Note: the PDK is modified. The flow below ran on IHP SG13G2 with a modified .lib file, in which the cells' delays, pin capacitances and power were randomly rescaled. The results are therefore not those of the original IHP SG13G2. The other PDK files (.lef, .gds, wire RC) are unchanged.

[src/rtl/qn17_pkg.sv]
// qn17_pkg: shared constants, readout word formats and FSM encoding for tube_event_builder.
// Contents: channel count/bases, tag codes, field widths, state_t, word-packing helpers.
// Build option: EVENT_TRAILER_EN adds the TRAILER state and the trailer word helper.
package qn17_pkg;

    localparam int NCH     = 32;
    localparam int BASE_3A = 0;
    localparam int BASE_3B = 8;
    localparam int BASE_4A = 16;
    localparam int BASE_4B = 24;
    localparam int TW      = 10;
    localparam int CW      = 5;
    localparam int EW      = 14;

    localparam logic [1:0] TAG_HDR = 2'b00;
    localparam logic [1:0] TAG_TRL = 2'b01;
    localparam logic       TAG_HIT = 1'b1;

    typedef enum logic [2:0] {
        S_IDLE,
        S_WINDOW,
        S_HEADER,
        S_SCAN
`ifdef EVENT_TRAILER_EN
        , S_TRAILER
`endif
    } state_t;

    function automatic logic [15:0] hdr_word(input logic [EW-1:0] evt);
        return {TAG_HDR, evt};
    endfunction

    function automatic logic [15:0] hit_word(input logic [CW-1:0] ch, input logic [TW-1:0] t);
        return {TAG_HIT, ch, t};
    endfunction

    function automatic logic [15:0] trl_word(input logic [5:0] nhits);
        return {TAG_TRL, 8'h00, nhits};
    endfunction

endpackage

[src/rtl/tube_sync_edge.sv]
// tube_sync_edge: W-bit multi-flop synchroniser followed by a one-cycle rising-edge pulse.
// Ports: clk, rst_n (async active-low), i_d (async inputs), o_rise (synchronised 0->1 pulse).
module tube_sync_edge #(
    parameter int W      = 1,
    parameter int STAGES = 2
) (
    input  logic         clk,
    input  logic         rst_n,
    input  logic [W-1:0] i_d,
    output logic [W-1:0] o_rise
);

    logic [W-1:0] r_sync [STAGES];
    logic [W-1:0] r_prev;

    always_ff @(posedge clk or negedge rst_n) begin
        if (!rst_n) begin
            for (int k = 0; k < STAGES; k++) r_sync[k] <= '0;
            r_prev <= '0;
        end else begin
            r_sync[0] <= i_d;
            for (int k = 1; k < STAGES; k++) r_sync[k] <= r_sync[k-1];
            r_prev <= r_sync[STAGES-1];
        end
    end

    assign o_rise = r_sync[STAGES-1] & ~r_prev;

endmodule

[src/rtl/tube_event_builder.sv]
// tube_event_builder: opens a timed window per scintillator coincidence, timestamps the first
// edge on each of 32 tube channels, then writes a header plus one word per hit into a FIFO.
// Ports: clk100, rst_n (async active-low), SCIN_COIN, TUBE3A/3B/4A/4B (async inputs),
//        wr_data/wr_en/wr_full (FIFO write port), busy (not IDLE), dropLight (sticky drop flag).
// Build option: EVENT_TRAILER_EN appends a trailer word {2'b01, 8'h00, nhits} after the scan.
module tube_event_builder
    import qn17_pkg::*;
#(
    parameter int WINDOW_CYCLES = 100,
    parameter int SYNC_STAGES   = 2
) (
    input  logic        clk100,
    input  logic        rst_n,
    input  logic        SCIN_COIN,
    input  logic [7:0]  TUBE3A,
    input  logic [7:0]  TUBE3B,
    input  logic [7:0]  TUBE4A,
    input  logic [7:0]  TUBE4B,
    output logic [15:0] wr_data,
    output logic        wr_en,
    input  logic        wr_full,
    output logic        busy,
    output logic        dropLight
);

    localparam logic [TW-1:0] T_LAST = TW'(WINDOW_CYCLES - 1);

    logic [NCH-1:0]         w_tube;
    logic [NCH-1:0]         w_hit;
    logic                   w_coin;
    state_t                 r_state;
    state_t                 w_next;
    logic [TW-1:0]          r_t;
    logic [CW-1:0]          r_idx;
    logic [NCH-1:0]         r_flag;
    logic [NCH-1:0][TW-1:0] r_time;
    logic [EW-1:0]          r_evt;
    logic                   r_drop;
    logic                   w_pend;
    logic                   w_step;
    logic [15:0]            w_word;

    assign w_tube[BASE_3A +: 8] = TUBE3A;
    assign w_tube[BASE_3B +: 8] = TUBE3B;
    assign w_tube[BASE_4A +: 8] = TUBE4A;
    assign w_tube[BASE_4B +: 8] = TUBE4B;

    tube_sync_edge #(.W(NCH), .STAGES(SYNC_STAGES)) u_sync_tube (
        .clk    (clk100),
        .rst_n  (rst_n),
        .i_d    (w_tube),
        .o_rise (w_hit)
    );

    tube_sync_edge #(.W(1), .STAGES(SYNC_STAGES)) u_sync_coin (
        .clk    (clk100),
        .rst_n  (rst_n),
        .i_d    (SCIN_COIN),
        .o_rise (w_coin)
    );

    // A state with no pending word always advances; a pending word advances only once written.
    assign w_step = !w_pend || !wr_full;

    always_comb begin
        w_next = r_state;
        w_pend = 1'b0;
        w_word = '0;
        case (r_state)
            S_IDLE:   w_next = w_coin ? S_WINDOW : S_IDLE;
            S_WINDOW: w_next = (r_t == T_LAST) ? S_HEADER : S_WINDOW;
            S_HEADER: begin
                w_pend = 1'b1;
                w_word = hdr_word(r_evt);
                w_next = w_step ? S_SCAN : S_HEADER;
            end
            S_SCAN: begin
                w_pend = r_flag[r_idx];
                w_word = w_pend ? hit_word(r_idx, r_time[r_idx]) : '0;
`ifdef EVENT_TRAILER_EN
                w_next = (w_step && r_idx == CW'(NCH - 1)) ? S_TRAILER : S_SCAN;
`else
                w_next = (w_step && r_idx == CW'(NCH - 1)) ? S_IDLE : S_SCAN;
`endif
            end
`ifdef EVENT_TRAILER_EN
            S_TRAILER: begin
                w_pend = 1'b1;
                w_word = trl_word(6'($countones(r_flag)));
                w_next = w_step ? S_IDLE : S_TRAILER;
            end
`endif
            default: w_next = S_IDLE;
        endcase
    end

    always_ff @(posedge clk100 or negedge rst_n) begin
        if (!rst_n) begin
            r_state <= S_IDLE;
            r_t     <= '0;
            r_idx   <= '0;
            r_flag  <= '0;
            r_time  <= '0;
            r_evt   <= '0;
            r_drop  <= 1'b0;
        end else begin
            r_state <= w_next;
            if (w_coin && r_state != S_IDLE) r_drop <= 1'b1;
            case (r_state)
                S_IDLE: begin
                    r_t <= '0;
                    if (w_coin) r_flag <= '0;
                end
                S_WINDOW: begin
                    r_t <= r_t + 1'b1;
                    for (int c = 0; c < NCH; c++) begin
                        if (w_hit[c] && !r_flag[c]) begin
                            r_flag[c] <= 1'b1;
                            r_time[c] <= r_t;
                        end
                    end
                end
                S_HEADER: begin
                    r_idx <= '0;
                    if (w_step) r_evt <= r_evt + 1'b1;
                end
                S_SCAN: if (w_step) r_idx <= r_idx + 1'b1;
                default: ;
            endcase
        end
    end

    assign wr_en     = w_pend && !wr_full;
    assign wr_data   = w_word;
    assign busy      = (r_state != S_IDLE);
    assign dropLight = r_drop;

endmodule
[config.mk]
export PLATFORM = ihp-sg13g2
export DESIGN_NAME = tube_event_builder
export DESIGN_NICKNAME = d
export VERILOG_FILES = /design/src/rtl/qn17_pkg.sv /design/src/rtl/tube_sync_edge.sv /design/src/rtl/tube_event_builder.sv
export SDC_FILE = /design/constraint.sdc
export NUM_CORES = 1
export LEC_CHECK = 0
export ABC_AREA = 1
export BUFFER_PORTS_ARGS = -buffer_cell sg13g2_buf_2
export CELL_PAD_IN_SITES_DETAIL_PLACEMENT = 1
export CELL_PAD_IN_SITES_GLOBAL_PLACEMENT = 1
export CORE_MARGIN = 30
export CORE_UTILIZATION = 49
export DETAILED_ROUTE_END_ITERATION = 12
export GPL_TIMING_DRIVEN = 0
export LIB_FILES = /design/modified/sg13g2_stdcell_typ_1p20V_25C.lib
export PLACE_DENSITY = 0.82
export SYNTH_ARGS = -nofsm -noshare
export SYNTH_HDL_FRONTEND = slang
export SYNTH_SLANG_ARGS = --single-unit
[constraint.sdc]
create_clock -name clk100 -period 3.8 [get_ports clk100]
set_clock_uncertainty 0.05 [all_clocks]
set_input_delay 0.38 -clock clk100 [delete_from_list [all_inputs] [get_ports clk100]]
set_output_delay 0.38 -clock clk100 [all_outputs]
set_load 0.01 [all_outputs]
[ihp-sg13g2_excerpts/config.mk]
# Excerpt of ihp-sg13g2/config.mk
# A value set with ?= is a default, which the design's own settings replace.
export DONT_USE_CELLS += \
sg13g2_lgcp_1 \
sg13g2_sighold \
sg13g2_slgcp_1 \
sg13g2_dfrbp_2
export MIN_ROUTING_LAYER    ?= Metal2
export MAX_ROUTING_LAYER    ?= Metal5
[ihp-sg13g2_excerpts/tech.lef]
# Excerpt of ihp-sg13g2/lef/sg13g2_tech.lef
LAYER Metal1
  TYPE ROUTING ;
  DIRECTION HORIZONTAL ;
  PITCH 0.42 ;
  WIDTH 0.16 ;
END Metal1
LAYER Metal2
  TYPE ROUTING ;
  DIRECTION VERTICAL ;
  PITCH 0.48 ;
  WIDTH 0.20 ;
END Metal2
LAYER Metal3
  TYPE ROUTING ;
  DIRECTION HORIZONTAL ;
  PITCH 0.42 ;
  WIDTH 0.20 ;
END Metal3
LAYER Metal4
  TYPE ROUTING ;
  DIRECTION VERTICAL ;
  PITCH 0.48 ;
  WIDTH 0.20 ;
END Metal4
LAYER Metal5
  TYPE ROUTING ;
  DIRECTION HORIZONTAL ;
  PITCH 0.42 ;
  WIDTH 0.20 ;
END Metal5
# Excerpt of ihp-sg13g2/lef/sg13g2_stdcell.lef
SITE CoreSite
  CLASS CORE ;
  SIZE 0.48 BY 3.78 ;
END CoreSite
[ihp-sg13g2_excerpts/setRC.tcl]
# Excerpt of ihp-sg13g2/setRC.tcl
# Resistance in kohm and capacitance in pF, per um of wire. Final timing uses extracted values instead.
set_layer_rc -layer Metal2 -resistance 2.53519E-03 -capacitance 1.69121E-04
set_layer_rc -layer Metal3 -resistance 1.54329E-03 -capacitance 1.82832E-04
set_layer_rc -layer Metal4 -resistance 6.31424E-04 -capacitance 1.66454E-04
set_layer_rc -layer Metal5 -resistance 6.84051E-04 -capacitance 8.57431E-05
set_wire_rc -signal -resistance 2.07259E-03 -capacitance 1.73072E-04
set_wire_rc -clock -resistance 2.48603E-03 -capacitance 1.44812E-04
[ihp-sg13g2_excerpts/modified/cells.lib]
/* modified .lib (not the original values) */
/* An excerpt, not the whole library; the values are the modified ones that the flow read. Cells:
   for some kinds of gate, the type with the most instances after synthesis (run 1). Some cells of
   the worst setup path after synthesis (run 1) are included. Some of that path's arcs have their
   delay table, with only the index points near the path's slews and loads. Where several tables fit
   an arc's edges, the slowest sets its delay; tables that set no delay on this path are left out.
   The other tables are samples, cut to their first index points. Other cells, attributes and tables
   are omitted. */
/* /design/modified/sg13g2_stdcell_typ_1p20V_25C.lib (modified) */
library (sg13g2_stdcell_typ_1p20V_25C) {
  delay_model : table_lookup;
  capacitive_load_unit (1,pf);
  leakage_power_unit : "1pW";
  time_unit : "1ns";
  voltage_unit : "1V";
  nom_voltage : 1.2;
  power_lut_template (POWER_7x7ds1) {
    variable_1 : input_transition_time;
    variable_2 : total_output_net_capacitance;
  }
  lu_table_template (TIMING_DELAY_7x7ds1) {
    variable_1 : input_net_transition;
    variable_2 : total_output_net_capacitance;
  }
  power_lut_template (passive_POWER_7x1ds1) {
    variable_1 : input_transition_time;
  }
  cell (sg13g2_a21oi_1) {
    area : 9.072;
    cell_leakage_power : 100.74;
    pin (Y) {
      direction : "output";
      function : "!((A1*A2)+B1)";
    }
    pin (A1) {
      direction : "input";
      capacitance : 0.00355643;
    }
    pin (A2) {
      direction : "input";
      capacitance : 0.0035984;
    }
    pin (B1) {
      direction : "input";
      capacitance : 0.00339638;
    }
  }
  cell (sg13g2_a221oi_1) {
    area : 14.5152;
    pin (Y) {
      direction : "output";
      function : "!((A1*A2)+(B1*B2)+C1)";
      timing () {
        related_pin : "B1";
        timing_sense : negative_unate;
        timing_type : combinational;
        when : "(A1 * !A2 * B2 * !C1)";
        cell_rise (TIMING_DELAY_7x7ds1) {
          index_1 ("0.0186, 0.0966");
          index_2 ("0.001, 0.0234, 0.039");
          values ( \
            "0.0763485, 0.236986, 0.34703", \
            "0.097684, 0.26076, 0.371282" \
          );
        }
      }
    }
    pin (A1) {
      direction : "input";
      capacitance : 0.00350053;
    }
    pin (A2) {
      direction : "input";
      capacitance : 0.00354291;
    }
    pin (B1) {
      direction : "input";
      capacitance : 0.00345095;
    }
    pin (B2) {
      direction : "input";
      capacitance : 0.0035643;
    }
    pin (C1) {
      direction : "input";
      capacitance : 0.00336996;
    }
  }
  cell (sg13g2_and3_2) {
    area : 12.7008;
    cell_leakage_power : 165.927;
    pin (X) {
      direction : "output";
      function : "(A*B*C)";
      timing () {
        related_pin : "A";
        timing_sense : positive_unate;
        timing_type : combinational;
        cell_rise (TIMING_DELAY_7x7ds1) {
          index_1 ("0.0186, 0.0966, 0.174");
          index_2 ("0.001, 0.0468, 0.078");
          values ( \
            "0.108697, 0.19462, 0.23902", \
            "0.142285, 0.228855, 0.272933", \
            "0.168925, 0.25701, 0.301219" \
          );
        }
      }
    }
    pin (A) {
      direction : "input";
      capacitance : 0.00224792;
    }
    pin (B) {
      direction : "input";
      capacitance : 0.00222108;
    }
    pin (C) {
      direction : "input";
      capacitance : 0.0022245;
    }
  }
  cell (sg13g2_buf_1) {
    area : 7.2576;
    cell_leakage_power : 71.7061;
    pin (X) {
      direction : "output";
      function : "A";
    }
    pin (A) {
      direction : "input";
      capacitance : 0.00217285;
    }
  }
  cell (sg13g2_buf_8) {
    area : 23.5872;
    pin (X) {
      direction : "output";
      function : "A";
      timing () {
        related_pin : "A";
        timing_sense : positive_unate;
        timing_type : combinational;
        cell_rise (TIMING_DELAY_7x7ds1) {
          index_1 ("0.0186, 0.0966, 0.174");
          index_2 ("0.001, 0.1872, 0.312");
          values ( \
            "0.0586639, 0.135147, 0.181207", \
            "0.0983624, 0.17608, 0.221984", \
            "0.12419, 0.203969, 0.249774" \
          );
        }
      }
    }
    pin (A) {
      direction : "input";
      capacitance : 0.00822315;
    }
  }
  cell (sg13g2_dfrbpq_1) {
    area : 48.9888;
    cell_leakage_power : 285.889;
    pin (Q) {
      direction : "output";
      function : "IQ";
      timing () {
        related_pin : "CLK";
        timing_sense : non_unate;
        timing_type : rising_edge;
        cell_rise (TIMING_DELAY_7x7ds1) {
          index_1 ("0.0186, 0.0966");
          index_2 ("0.001, 0.0234, 0.039");
          values ( \
            "0.182885, 0.259221, 0.3099", \
            "0.226843, 0.303851, 0.354667" \
          );
        }
      }
    }
    pin (CLK) {
      direction : "input";
      capacitance : 0.00232653;
      internal_power () {
        rise_power (passive_POWER_7x1ds1) {
          index_1 ("0.0186, 0.0966");
          values ( \
            "0.00773276, 0.00746235" \
          );
        }
      }
    }
    pin (D) {
      direction : "input";
      capacitance : 0.00119248;
    }
    pin (RESET_B) {
      direction : "input";
      capacitance : 0.00427279;
    }
    ff (IQ,IQN) {
      clear : "RESET_B'";
      clocked_on : "CLK";
      next_state : "D";
    }
  }
  cell (sg13g2_inv_1) {
    area : 5.4432;
    cell_leakage_power : 40.9521;
    pin (Y) {
      direction : "output";
      function : "!(A)";
      timing () {
        related_pin : "A";
        timing_sense : negative_unate;
        timing_type : combinational;
        cell_rise (TIMING_DELAY_7x7ds1) {
          index_1 ("0.0186, 0.0966, 0.174");
          index_2 ("0.001, 0.0234");
          values ( \
            "0.0306414, 0.126496", \
            "0.0593518, 0.189795", \
            "0.0736944, 0.239935" \
          );
        }
      }
    }
    pin (A) {
      direction : "input";
      capacitance : 0.00338359;
    }
  }
  cell (sg13g2_nand2_1) {
    area : 7.2576;
    cell_leakage_power : 63.3716;
    pin (Y) {
      direction : "output";
      function : "!(A*B)";
      timing () {
        related_pin : "A";
        timing_sense : negative_unate;
        timing_type : combinational;
        cell_fall (TIMING_DELAY_7x7ds1) {
          index_1 ("0.0186, 0.0966");
          index_2 ("0.001, 0.0234");
          values ( \
            "0.0268329, 0.110486", \
            "0.0471088, 0.147383" \
          );
        }
      }
      internal_power () {
        related_pin : "B";
        rise_power (POWER_7x7ds1) {
          index_1 ("0.0186, 0.0966, 0.174");
          index_2 ("0.001, 0.0234, 0.039");
          values ( \
            "0.00151534, 0.00162995, 0.00161078", \
            "0.00139683, 0.0015242, 0.00152824", \
            "0.00148721, 0.0014763, 0.00150512" \
          );
        }
      }
    }
    pin (A) {
      direction : "input";
      capacitance : 0.00219331;
    }
    pin (B) {
      direction : "input";
      capacitance : 0.00226337;
    }
  }
  cell (sg13g2_nor2_1) {
    area : 7.2576;
    cell_leakage_power : 38.1448;
    pin (Y) {
      direction : "output";
      function : "!(A+B)";
      timing () {
        related_pin : "A";
        timing_sense : negative_unate;
        timing_type : combinational;
        cell_rise (TIMING_DELAY_7x7ds1) {
          index_1 ("0.0186, 0.0966, 0.174");
          index_2 ("0.001, 0.0234, 0.039");
          values ( \
            "0.0453037, 0.18675, 0.283712", \
            "0.0708594, 0.220363, 0.317651", \
            "0.0847454, 0.249692, 0.34822" \
          );
        }
      }
    }
    pin (A) {
      direction : "input";
      capacitance : 0.00249336;
    }
    pin (B) {
      direction : "input";
      capacitance : 0.00239363;
    }
  }
  cell (sg13g2_o21ai_1) {
    area : 9.072;
    cell_leakage_power : 58.2544;
    pin (Y) {
      direction : "output";
      function : "!((A1+A2)*B1)";
      timing () {
        related_pin : "A1";
        timing_sense : negative_unate;
        timing_type : combinational;
        cell_rise (TIMING_DELAY_7x7ds1) {
          index_1 ("0.0186, 0.0966");
          index_2 ("0.001, 0.0234, 0.039");
          values ( \
            "0.0648363, 0.216918, 0.321054", \
            "0.0924879, 0.248351, 0.352762" \
          );
        }
      }
      internal_power () {
        related_pin : "B1";
        rise_power (POWER_7x7ds1) {
          index_1 ("0.0186, 0.0966");
          index_2 ("0.001, 0.0234");
          values ( \
            "0.00101842, 0.00132726", \
            "0.000926194, 0.00118532" \
          );
        }
      }
    }
    pin (A1) {
      direction : "input";
      capacitance : 0.00333783;
    }
    pin (A2) {
      direction : "input";
      capacitance : 0.00330719;
    }
    pin (B1) {
      direction : "input";
      capacitance : 0.00317753;
    }
  }
  cell (sg13g2_xnor2_1) {
    area : 14.5152;
    cell_leakage_power : 85.6975;
    pin (Y) {
      direction : "output";
      function : "!(A^B)";
      timing () {
        related_pin : "A";
        timing_sense : non_unate;
        timing_type : combinational;
        cell_rise (TIMING_DELAY_7x7ds1) {
          index_1 ("0.0186, 0.0966");
          index_2 ("0.001, 0.0234, 0.039");
          values ( \
            "0.0734347, 0.25166, 0.373068", \
            "0.110616, 0.295087, 0.416987" \
          );
        }
      }
    }
    pin (A) {
      direction : "input";
      capacitance : 0.00618397;
    }
    pin (B) {
      direction : "input";
      capacitance : 0.00559714;
    }
  }
}
(results with the modified .lib)
# [The excerpt's cells in the synthesized netlist (run 1)]
[synth_cell_usage] lib_cell="dfrbpq_1" count=483 total_area_um2=23661.6
[synth_cell_usage] lib_cell="o21ai_1" count=409 total_area_um2=3710.4
[synth_cell_usage] lib_cell="nand2_1" count=400 total_area_um2=2903.0
[synth_cell_usage] lib_cell="buf_1" count=189 total_area_um2=1371.7
[synth_cell_usage] lib_cell="inv_1" count=119 total_area_um2=647.7
[synth_cell_usage] lib_cell="a21oi_1" count=59 total_area_um2=535.2
[synth_cell_usage] lib_cell="nor2_1" count=35 total_area_um2=254.0
[synth_cell_usage] lib_cell="buf_8" count=9 total_area_um2=212.3
[synth_cell_usage] lib_cell="xnor2_1" count=7 total_area_um2=101.6
[synth_cell_usage] lib_cell="a221oi_1" count=4 total_area_um2=58.1
[synth_cell_usage] lib_cell="and3_2" count=1 total_area_um2=12.7
[synth_cell_usage] lib_cell="other types (15)" count=618 total_area_um2=5780.6
[synth_cell_usage] lib_cell="all cells" count=2333 total_area_um2=39249.0

# [Cell delays on the worst setup path before layout (run 1)]
# OpenSTA, ideal clock, no wires.
[synth_launch] path_kind="reg2out" launch_clock_arrival_ns=0.0000
[synth_arcs] lib_cell="dfrbpq_1" arc="CLK to Q" edge_in_out="rise to rise" input_transition_ns=0.0000 load_cap_pF=0.0026 arc_delay_ns=0.1777
[synth_arcs] lib_cell="buf_2" arc="A to X" edge_in_out="rise to rise" input_transition_ns=0.0271 load_cap_pF=0.0152 arc_delay_ns=0.0860
[synth_arcs] lib_cell="buf_8" arc="A to X" edge_in_out="rise to rise" input_transition_ns=0.0449 load_cap_pF=0.0387 arc_delay_ns=0.0876
[synth_arcs] lib_cell="buf_8" arc="A to X" edge_in_out="rise to rise" input_transition_ns=0.0354 load_cap_pF=0.0376 arc_delay_ns=0.0823
[synth_arcs] lib_cell="buf_8" arc="A to X" edge_in_out="rise to rise" input_transition_ns=0.0344 load_cap_pF=0.0226 arc_delay_ns=0.0756
[synth_arcs] lib_cell="buf_2" arc="A to X" edge_in_out="rise to rise" input_transition_ns=0.0268 load_cap_pF=0.0246 arc_delay_ns=0.1009
[synth_arcs] lib_cell="buf_4" arc="A to X" edge_in_out="rise to rise" input_transition_ns=0.0640 load_cap_pF=0.0291 arc_delay_ns=0.1242
[synth_arcs] lib_cell="nand2_1" arc="A to Y" edge_in_out="rise to fall" input_transition_ns=0.0496 load_cap_pF=0.0035 arc_delay_ns=0.0448
[synth_arcs] lib_cell="a221oi_1" arc="B1 to Y" edge_in_out="fall to rise" input_transition_ns=0.0338 load_cap_pF=0.0022 arc_delay_ns=0.0892
[synth_arcs] lib_cell="nand4_1" arc="A to Y" edge_in_out="rise to fall" input_transition_ns=0.0786 load_cap_pF=0.0022 arc_delay_ns=0.0773
[synth_arcs] lib_cell="nand3_1" arc="A to Y" edge_in_out="fall to rise" input_transition_ns=0.0638 load_cap_pF=0.0022 arc_delay_ns=0.0386
[synth_arcs] lib_cell="nand3_1" arc="A to Y" edge_in_out="rise to fall" input_transition_ns=0.0382 load_cap_pF=0.0022 arc_delay_ns=0.0512
[synth_arcs] lib_cell="nand2_1" arc="A to Y" edge_in_out="fall to rise" input_transition_ns=0.0443 load_cap_pF=0.0100 arc_delay_ns=0.0519
[synth_capture] arrival_time_ns=1.0872 required_time_ns=3.3700 slack_ns=2.2828

(results with the modified .lib)
==> flow_summary.ini, run 1 <==
[clock_network]
cts_tree = done
htreeDepth = 4
cts_setup_buffers = 0
post_cts_resized = 0
cts-root-buf = buf_16
numClockSinks = 483
clockBufferDepth = 3
ctsHoldBuffers = 0
insertion_delay_ns = 0.33
cts_buffers = 78
clk_pin_slew_ns = 0.03

[pwr]
power.density_nw_per_um2 = 245
p_clk_frac = 0.349
p_leak_nw = 1480
switching_power_w = 0.00279
switching_share = 0.252
internal_power_w = 0.00830
p_seq_frac = 0.522
p_comb_frac = 0.129
irDropWorstVdd_uv = 3990

[setup_path]
path_class = reg -> out
startpoint = r_idx[2]
arrival_ns = 3.12
crit_fanout = 8
reg2reg_from = r_idx[2]
cp-end-kind = output pin
cp_data_required_time_ns = 3.37
critPathLaunchType = flop

[cells_and_area]
antenna_cells = 0
fin_nets = 2758
layout-drive-gt1-share = 0.0712
syn2layout_area_growth_pct = 15.4
layout.cells.non_filler = 2724
fin_util = 0.573

[synthesis]
synth_top_flop_cell = dfrbpq_1
seq_area_frac_synth = 0.603
synth.top_cell.area_share = 0.603
synthCells = 2333
syn-cell-area_um2 = 39200
yosysWarnings = 1
synth_seq_cells = 483
synth.most_common_cell = dfrbpq_1
synthTopCellsByArea = dfrbpq_1 60%, o21ai_1 9.5%, nand2_1 7.4%
yosysUniqueCellTypes = 26
synth_top_area_cell = dfrbpq_1
syn_nets = 2369
synth_area_per_cell_um2 = 16.8
ys_top_cells_by_count = 483 x dfrbpq_1, 409 x o21ai_1, 400 x nand2_1, 266 x nand3_1, 236 x nand2b_1

[placement]
hpwl_um = 91800
dpl.cell_count = 2642
place_congestion = 0.475
port_buffers = 53

[die]
initial_core_util = 0.496
taps = 0
rows = 74
die_x_um = 343
chipHeight_um = 343
coreArea_um2 = 79100
die_area_um2 = 118000
top_level_ports = 55

[worst_hold_path]
hold_path_startpoint = TUBE3B[0]
hp-class = in -> reg

[sta]
fmax_ghz = 0.282
fin_setup_tns_ns = 0
tightest_slew_ns = 0.562
rsz0062_at_grt = false
finalSetupViolations = 0
drv_fanout = 1
period_needed_ns = 3.55
drv_slew = 0
relSlewSlack = 0.776
finalCritPeriodShare = 0.933
hold_viol = 0

[detailed_routing]
wl_per_cell_um = 44.1
vias = 19900
first_iter_violations = 1727
postRouteAntennaNets = 0
drt_wl_total_um = 120000
drt-vias-per-instance = 7.32
firstDrtPassIters = 5
route.detailed.drc = 0

[grt]
grt_pass1_wl_um = 169000
grt-ovfl-total = 0
antenna_found_initial = 0
grt_max_degree = 17
grt_pass1_vias = 19500
grtUsageTotal = 0.131

[run_status]
outcome = finished with violations
violations = max-fanout violations

[flow_run]
maxCapViolations = 0
-- cells in the final DEF, fill, tap and decap left out, drive strengths merged --
cell,count
buf,619
dfrbpq,483
o21ai,409
nand2,403
nand3,266
nand2b,236
inv,126
a21oi,59
nand4,44
nor2,40
nor3,12
nor2b,10
xnor2,7
a221oi,4
a22oi,3
a21o,2
and3,1
-- power by group through the flow --
stage / logic, W / clock network, W / registers, W
after detailed placement: 0.00136 / 0 / 0.00580
final: 0.00143 / 0.00388 / 0.00579
after global routing: 0.00156 / 0.00402 / 0.00583
after global placement: 0.00115 / 0 / 0.00586
after CTS: 0.00138 / 0.00385 / 0.00578
after floorplan: 0.000741 / 0 / 0.00570
-- flip-flops by register name (all words and copies together) (netlist names) --
register	cells
u_sync_tube.r_sync	64
r_flag	32
u_sync_tube.r_prev	32
dropLight	1
r_idx	5
r_t	10
u_sync_coin.r_prev	1
r_state	2
u_sync_coin.r_sync	2
r_evt	14
r_time	320
-- through the flow --
stage	setup WS (ns)	total power [W]	cell area [um^2]	hold slack [ns]
after floorplan	2.28	0.00645	39200	0.165
after detailed placement	0.631	0.00716	41600	0.166
after global routing	0.0855	0.0114	45300	0.0219
after global placement	-2.41	0.00701	39700	0.165
final	0.254	0.0111	45300	0.0900
after CTS	0.145	0.0110	45300	0.0255
-- per-layer routing --
layer,wire length [um],global-route usage
Metal2,56800,0.316
Metal3,52100,0.204
Metal5,1030,0.00206
Metal4,10100,0.0125
-- cell families after synthesis --
logic type / count (synthesis) / share of synthesized area
flops: 483 / 0.603
compound gates: 477 / 0.111
buf+inv: 354 / 0.0668
simple gates: 1012 / 0.217
xor+xnor: 7 / 0.00259
-- critical path: stages (launching register included) --
cell and delay [ns]:
dfrbpq_1 0.19, buf_2 0.09, inv_2 0.26, buf_4 0.20
buf_1 0.19, buf_4 0.19, buf_1 0.26, buf_4 0.21
buf_1 0.33, nand2b_1 0.10, nand3_1 0.05, nand3_1 0.16
nand3_1 0.07, nand3_1 0.18, nand3_1 0.11, o21ai_1 0.07
buf_2 0.11
-- layout make-up --
| class | count | area (um^2) |
|---|---|---|
| Clock buffer | 81 | 3670 |
| Buffer | 229 | 1930 |
| Timing Repair Buffer | 309 | 2340 |
| Clock inverter | 1 | 10.9 |
| Sequential cell | 483 | 23700 |
| Multi-Input combinational cell | 1496 | 13000 |
| Fill cell | 5072 | 33800 |
| Inverter | 125 | 699 |
-- path summary, 6_finish.rpt --
check / slack [ns] / end / cells after the start
max in group asynchronous: 1.96 / r_flag[27] / 6
min: 0.09 / u_sync_tube.r_sync[40] / 1
max: 0.25 / wr_data[7] / 16
max reg2reg: 1.24 / r_idx[2] / 14
min in group asynchronous: 0.69 / r_time[98] / 3
min reg2reg: 0.17 / u_sync_tube.r_sync[18] / 0
No activity file was read; power rests on OpenSTA's default activity.
==> run 2: changes to the inputs <==
--- a/config.mk
+++ b/config.mk
@@ -5,7 +5,6 @@
 export SDC_FILE = /design/constraint.sdc
 export NUM_CORES = 1
 export LEC_CHECK = 0
-export ABC_AREA = 1
 export BUFFER_PORTS_ARGS = -buffer_cell sg13g2_buf_2
 export CELL_PAD_IN_SITES_DETAIL_PLACEMENT = 1
 export CELL_PAD_IN_SITES_GLOBAL_PLACEMENT = 1
@@ -14,7 +13,7 @@
 export DETAILED_ROUTE_END_ITERATION = 12
 export GPL_TIMING_DRIVEN = 0
 export LIB_FILES = /design/modified/sg13g2_stdcell_typ_1p20V_25C.lib
-export PLACE_DENSITY = 0.82
+export PLACE_DENSITY = 0.77
 export SYNTH_ARGS = -nofsm -noshare
 export SYNTH_HDL_FRONTEND = slang
 export SYNTH_SLANG_ARGS = --single-unit
(results with the modified .lib)
==> run 2 against run 1 <==
  * The run still ends with max-fanout violations unresolved
  * Final cell count decreased by 37%
  * Synthesized cell count decreased by 42%
  * Global-route usage decreased by 3.8 points
  * Via count decreased by 38%
  * Critical path depth decreased by 3
  * Non-clock buffer count decreased by 123
  * Area after synthesis decreased by 3.9%
  * Die area decreased by 3.2%
  * Setup slack got worse by 0.091 ns
  * First-iteration DRC count decreased by 61%
  * Wire length decreased by 33%
  * Critical endpoint is now wr_data[9]
  * Largest cell class unchanged
  * Highest routed layer unchanged
==> flow_summary.ini, run 2 <==
[cells_and_area]
layout_common_cells = 483 x dfrbpq_1, 354 x mux2_1, 252 x buf_1
layout-drive-gt1-share = 0.127
reg_top3 = r_time: 320 flops, u_sync_tube.r_sync: 64 flops
final_area_um2 = 43800
layout.cells.non_filler = 1706
fill_cells = 4053
multi_input_area_um2 = 12500
fin_nets = 1740
largest-register = r_time
seq_area_um2 = 23700
syn2layout_area_growth_pct = 16.2
antenna_cells = 0
largest_reg_flops = 320
layout_commonest_cell = dfrbpq_1
fin_util = 0.573

[worst_hold_path]
whs_endpoint = u_sync_tube.r_sync[9]
hold_path_startpoint = u_sync_tube.r_sync[41]
hp-class = reg -> reg
hold_depth = 0

[setup_path]
reg2reg_depth = 12
reg2reg_from = r_idx[2]
max_stage_delay_ns = 0.39
cp_data_required_time_ns = 3.37
r2r_slack_ns = 1.33
rr_endpoint = r_idx[4]
cp-end-kind = output pin
path_common_cell = buf_2
arrival_ns = 3.21
path_cells = buf_1 -> buf_4 -> buf_2 -> buf_8 -> buf_2 -> buf_4 -> buf_2 -> mux4_1 -> mux4_1 -> mux2_1 -> a22oi_1 -> inv_1 -> buf_2
critPathSlowestCell = mux4_1
crit_fanout = 8
critPathLaunchType = flop
path_class = reg -> out

[detailed_routing]
vias = 12400
first_iter_violations = 679
wl_metal3_um = 38800
dr_wl_metal4_um = 1720
postRouteAntennaNets = 0
wl_per_cell_um = 47.3
firstDrtPassIters = 5
drt-vias-per-instance = 7.29
drt_wl_total_um = 80600
top_layer = Metal5
route.detailed.drc = 0
wl_metal2_um = 39900

[die]
die_area_um2 = 114000
die_x_um = 337
top_level_ports = 55
taps = 0
chipHeight_um = 337
rows = 73
coreArea_um2 = 76400
initial_core_util = 0.493

[synthesis]
synth.top_cell.area_share = 0.627
synthTopCellsByArea = dfrbpq_1 63%, mux2_1 17%, mux4_1 10%
synth_top_area_cell = dfrbpq_1
synthCells = 1345
synth_seq_cells = 483
synth_area_per_cell_um2 = 28.0
synth.most_common_cell = dfrbpq_1
yosysUniqueCellTypes = 30
yosysWarnings = 1
ys_top_cells_by_count = 483 x dfrbpq_1, 354 x mux2_1, 100 x mux4_1, 67 x buf_1, 58 x inv_1
syn_nets = 1381
synth_top_flop_cell = dfrbpq_1
seq_area_frac_synth = 0.627
syn-cell-area_um2 = 37700

[sta]
fin_setup_tns_ns = 0
hold_viol = 0
period_needed_ns = 3.64
drv_slew = 0
rsz0062_at_grt = false
tightest_slew_ns = 0.613
drv_fanout = 1
finalSetupViolations = 0
relSlewSlack = 0.756
fmax_ghz = 0.275
finalCritPeriodShare = 0.957
fin_ws_ns = 0.163

[run_status]
outcome = finished with violations
violations = max-fanout violations

[grt]
grt-ovfl-total = 0
grt_pass1_vias = 14000
antenna_found_initial = 0
grt_max_degree = 17
grt_pass1_wl_um = 117000
grtUsageTotal = 0.0925

[flow_run]
maxCapViolations = 0

[pwr]
irDropWorstVdd_uv = 2680
p_leak_nw = 1580
power.density_nw_per_um2 = 239

[clock_network]
cts-root-buf = buf_8
insertion_delay_ns = 0.42
cts_tree = done
clockBufferDepth = 3
clk_pin_slew_ns = 0.03
htreeDepth = 4
cts_setup_buffers = 0
numClockSinks = 483
cts_buffers = 78

[placement]
hpwl_um = 61500
place_ws_ns = -0.0941
place_congestion = 0.493
post_dp_cell_area_um2 = 39600
port_buffers = 53
dpl.cell_count = 1591
## run 2: worst max-delay path, delay by kind of cell (launching register included)
| family | cells | cell delay, ns |
|---|---|---|
| buffers and inverters | 9 | 1.51 |
| muxes | 3 | 0.97 |
| AOI/OAI and AO/OA | 1 | 0.10 |
| DFF | 1 | 0.19 |
## run 2: area by class of cell
type | count | area share
sequential | 483 | 0.540
clock inverter | 1 | 0.000248
timing repair buffer | 279 | 0.0557
inverter | 59 | 0.00737
multi-input combinational | 667 | 0.285
clock buffer | 81 | 0.0834
buffer | 136 | 0.0286
## run 2: timing repair
action                     in CTS  in global routing
gates resized for setup         7                  2
setup endpoints to repair       9                  7
hold endpoints to repair       33                  0
hold buffers                   33                  0
## run 2: worst max-delay path by stage
stage | cells after the start | from | endpoint
finish | 13 | r_idx[2] | wr_data[9]
global route | 12 | r_idx[1] | wr_data[0]
CTS | 13 | r_idx[2] | wr_data[9]
detailed placement | 13 | r_idx[2] | wr_data[8]
global placement | 1 | rst_n | u_sync_tube.r_sync[32]
floorplan | 9 | r_idx[2] | wr_data[8]
## run 2: through the flow
stage                     hold slack [ns]  power (W)
after floorplan                     0.165    0.00631
after global placement              0.165    0.00666
after detailed placement            0.166    0.00668
after CTS                           0.171     0.0105
after global routing                0.175     0.0108
final                               0.171     0.0105
## run 2: per-layer routing
| metal | GRT usage | vias to the layer above |
|---|---|---|
| Metal1 | - | 6082 |
| Metal2 | 0.210 | 6130 |
| Metal3 | 0.162 | 204 |
| Metal4 | 0.00216 | 14 |
| Metal5 | 0.000151 | - |
## run 2: report_power, final
| part | internal [W] | switching (W) |
|---|---|---|
| Sequential | 0.00558 | 0.000348 |
| Clock | 0.00237 | 0.00143 |
| Combinational | 0.000415 | 0.000341 |
## run 2: cell families (layout without fill, tap and decap cells)
group / after synthesis / in the layout / synth area share
compound gates: 74 / 74 / 0.0221
buf+inv: 195 / 556 / 0.0418
simple gates: 122 / 122 / 0.0307
mux: 454 / 454 / 0.271
flops: 483 / 483 / 0.627
xor+xnor: 17 / 17 / 0.00654
==> run 3: changes to the inputs <==
==> constraint.sdc (replaced) <==
create_clock -name clk100 -period 3.77 [get_ports clk100]
set_clock_uncertainty 0.05 [all_clocks]
set_input_delay 0.377 -clock clk100 [delete_from_list [all_inputs] [get_ports clk100]]
set_output_delay 0.377 -clock clk100 [all_outputs]
set_load 0.01 [all_outputs]
(results with the modified .lib)
==> run 3 against run 2 <==
  * Clock-buffer cell count is the same
  * Clock power barely moved
  * Wire length is essentially flat
  * Non-clock buffer count unchanged
  * Final cell count is the same
  * Design area about the same
  * The run still ends with max-fanout violations unresolved
  * Largest power group unchanged
==> flow_summary.ini, run 3 (synthesis results as in run 2) <==
[grt]
grt-ovfl-total = 0
grt_pass1_wl_um = 117000
grtUsageTotal = 0.0925
busiest_layer = Metal2
grt_max_degree = 17
grt_use_metal3 = 0.162
grtUsagemetal4 = 0.00216
grt_pass1_vias = 14000
gr-usage-metal2 = 0.210
antenna_found_initial = 0

[die]
taps = 0
rows = 73
coreArea_um2 = 76400
initial_core_util = 0.493
chipHeight_um = 337
top_level_ports = 55
die_area_um2 = 114000
die_x_um = 337

[setup_path]
path_cells = buf_4 -> buf_1 -> inv_1 -> buf_4 -> buf_2 -> buf_4 -> buf_2 -> mux4_1 -> mux2_1 -> a22oi_1 -> inv_1 -> buf_2
crit_family = buffers and inverters
critical_path_buf_inv_count = 9
arrival_ns = 3.10
crit_fanout = 8
cp-end-kind = output pin
critPathSlowestCell = mux4_1
cp_data_required_time_ns = 3.34
max_stage_delay_ns = 0.39
critPathLaunchType = flop
path_class = reg -> out

[placement]
place_ws_ns = -0.121
port_buffers = 53
hpwl_um = 61500
place_congestion = 0.493

[sta]
drv_slew = 0
finalSetupViolations = 0
fmax_ghz = 0.283
fin_ws_ns = 0.240
drv_fanout = 1
rsz0062_at_grt = false
hold_ws_ns = 0.171
hold_viol = 0
tightest_slew_ns = 0.635
period_needed_ns = 3.53
relSlewSlack = 0.747
finalCritPeriodShare = 0.936

[detailed_routing]
postRouteAntennaNets = 0
first_iter_violations = 670
route.detailed.drc = 0
drt_wl_total_um = 80600
vias = 12400
drt-vias-per-instance = 7.29
firstDrtPassIters = 5
wl_per_cell_um = 47.2

[cells_and_area]
fill_cells = 4052
layout_commonest_cell = dfrbpq_1
largest-register = r_time
layout_common_cells = 483 x dfrbpq_1, 354 x mux2_1, 251 x buf_1
fin_nets = 1740
reg_top3 = r_time: 320 flops, u_sync_tube.r_sync: 64 flops
fin_util = 0.573
largest_reg_flops = 320
antenna_cells = 0
layout-drive-gt1-share = 0.127
syn2layout_area_growth_pct = 16.2

[flow_run]
maxCapViolations = 0

[run_status]
outcome = finished with violations
violations = max-fanout violations

[clock_network]
cts-root-buf = buf_8
cts_tree = done
clockBufferDepth = 3
clk_pin_slew_ns = 0.03
insertion_delay_ns = 0.42
cts_buffers = 78
htreeDepth = 4
numClockSinks = 483

[pwr]
power.density_nw_per_um2 = 241
p_leak_nw = 1580
irDropWorstVdd_uv = 2720

[worst_hold_path]
hp-class = reg -> reg
[run 3: cell types whose count changed in the layout (fill, tap and decap cells not counted)]
cell / change
buf_4: +2
buf_2: -1
buf_1: -1
[run 3: through the flow]
| step | area [um^2] | total power (W) | TNS [ns] | cells |
|---|---|---|---|---|
| floorplan | 37700 | 0.00636 | 0 | 1345 |
| global placement | 38200 | 0.00671 | -1097.28 | 1398 |
| detailed placement | 39600 | 0.00673 | -0.575 | 1591 |
| CTS | 43800 | 0.0106 | 0 | 1706 |
| global route | 43800 | 0.0109 | 0 | 1706 |
| finish | 43800 | 0.0106 | 0 | 1706 |
[run 3: timing repair]
action	4_1_cts	5_1_grt
hold endpoints to repair	33	0
hold buffers	33	0
setup buffers	0	0
setup endpoints to repair	9	7
gates resized for setup	9	3
gates cloned	0	0
pin swaps	0	0
[run 3: power by group]
| part | internal, W | switching (W) |
|---|---|---|
| combinational | 0.000419 | 0.000345 |
| sequential | 0.00562 | 0.000351 |
| clock | 0.00239 | 0.00144 |
[run 3: area by class of cell]
type                       instances  area, um^2  share of cell area
inverter                          59         323             0.00737
sequential                       483       23700               0.540
buffer                           136        1250              0.0286
multi-input combinational        667       12500               0.285
timing repair buffer             279        2450              0.0560
clock buffer                      81        3650              0.0833
clock inverter                     1        10.9            0.000248
[run 3: worst reg2reg max path, stage by stage, from the launching register on]
cell	delay, ns
dfrbpq_1	0.20
buf_1	0.10
buf_2	0.19
buf_1	0.31
buf_2	0.21
buf_1	0.29
buf_2	0.24
buf_1	0.22
nand4_1	0.12
a21oi_1	0.13
mux2_1	0.22
o21ai_1	0.04
[run 3: path summary, 6_finish.rpt]
path | to | startpoint | depth (start not counted) | slack [ns]
max | wr_data[7] | r_idx[3] | 12 | 0.24
min | u_sync_tube.r_sync[9] | u_sync_tube.r_sync[41] | 0 | 0.17
max reg2reg | r_idx[4] | r_idx[1] | 11 | 1.31
min reg2reg | u_sync_tube.r_sync[9] | u_sync_tube.r_sync[41] | 0 | 0.17
max in group asynchronous | r_time[43] | rst_n | 6 | 2.25
min in group asynchronous | r_time[302] | rst_n | 3 | 0.50
[run 3: routing by layer]
| layer | wire length, um | share of wire | vias to the layer above |
|---|---|---|---|
| Metal1 | - | - | 6084 |
| Metal2 | 40100 | 0.50 | 6154 |
| Metal3 | 38900 | 0.48 | 198 |
| Metal4 | 1590 | 0.020 | 6 |
| Metal5 | 65 | 0.00081 | - |
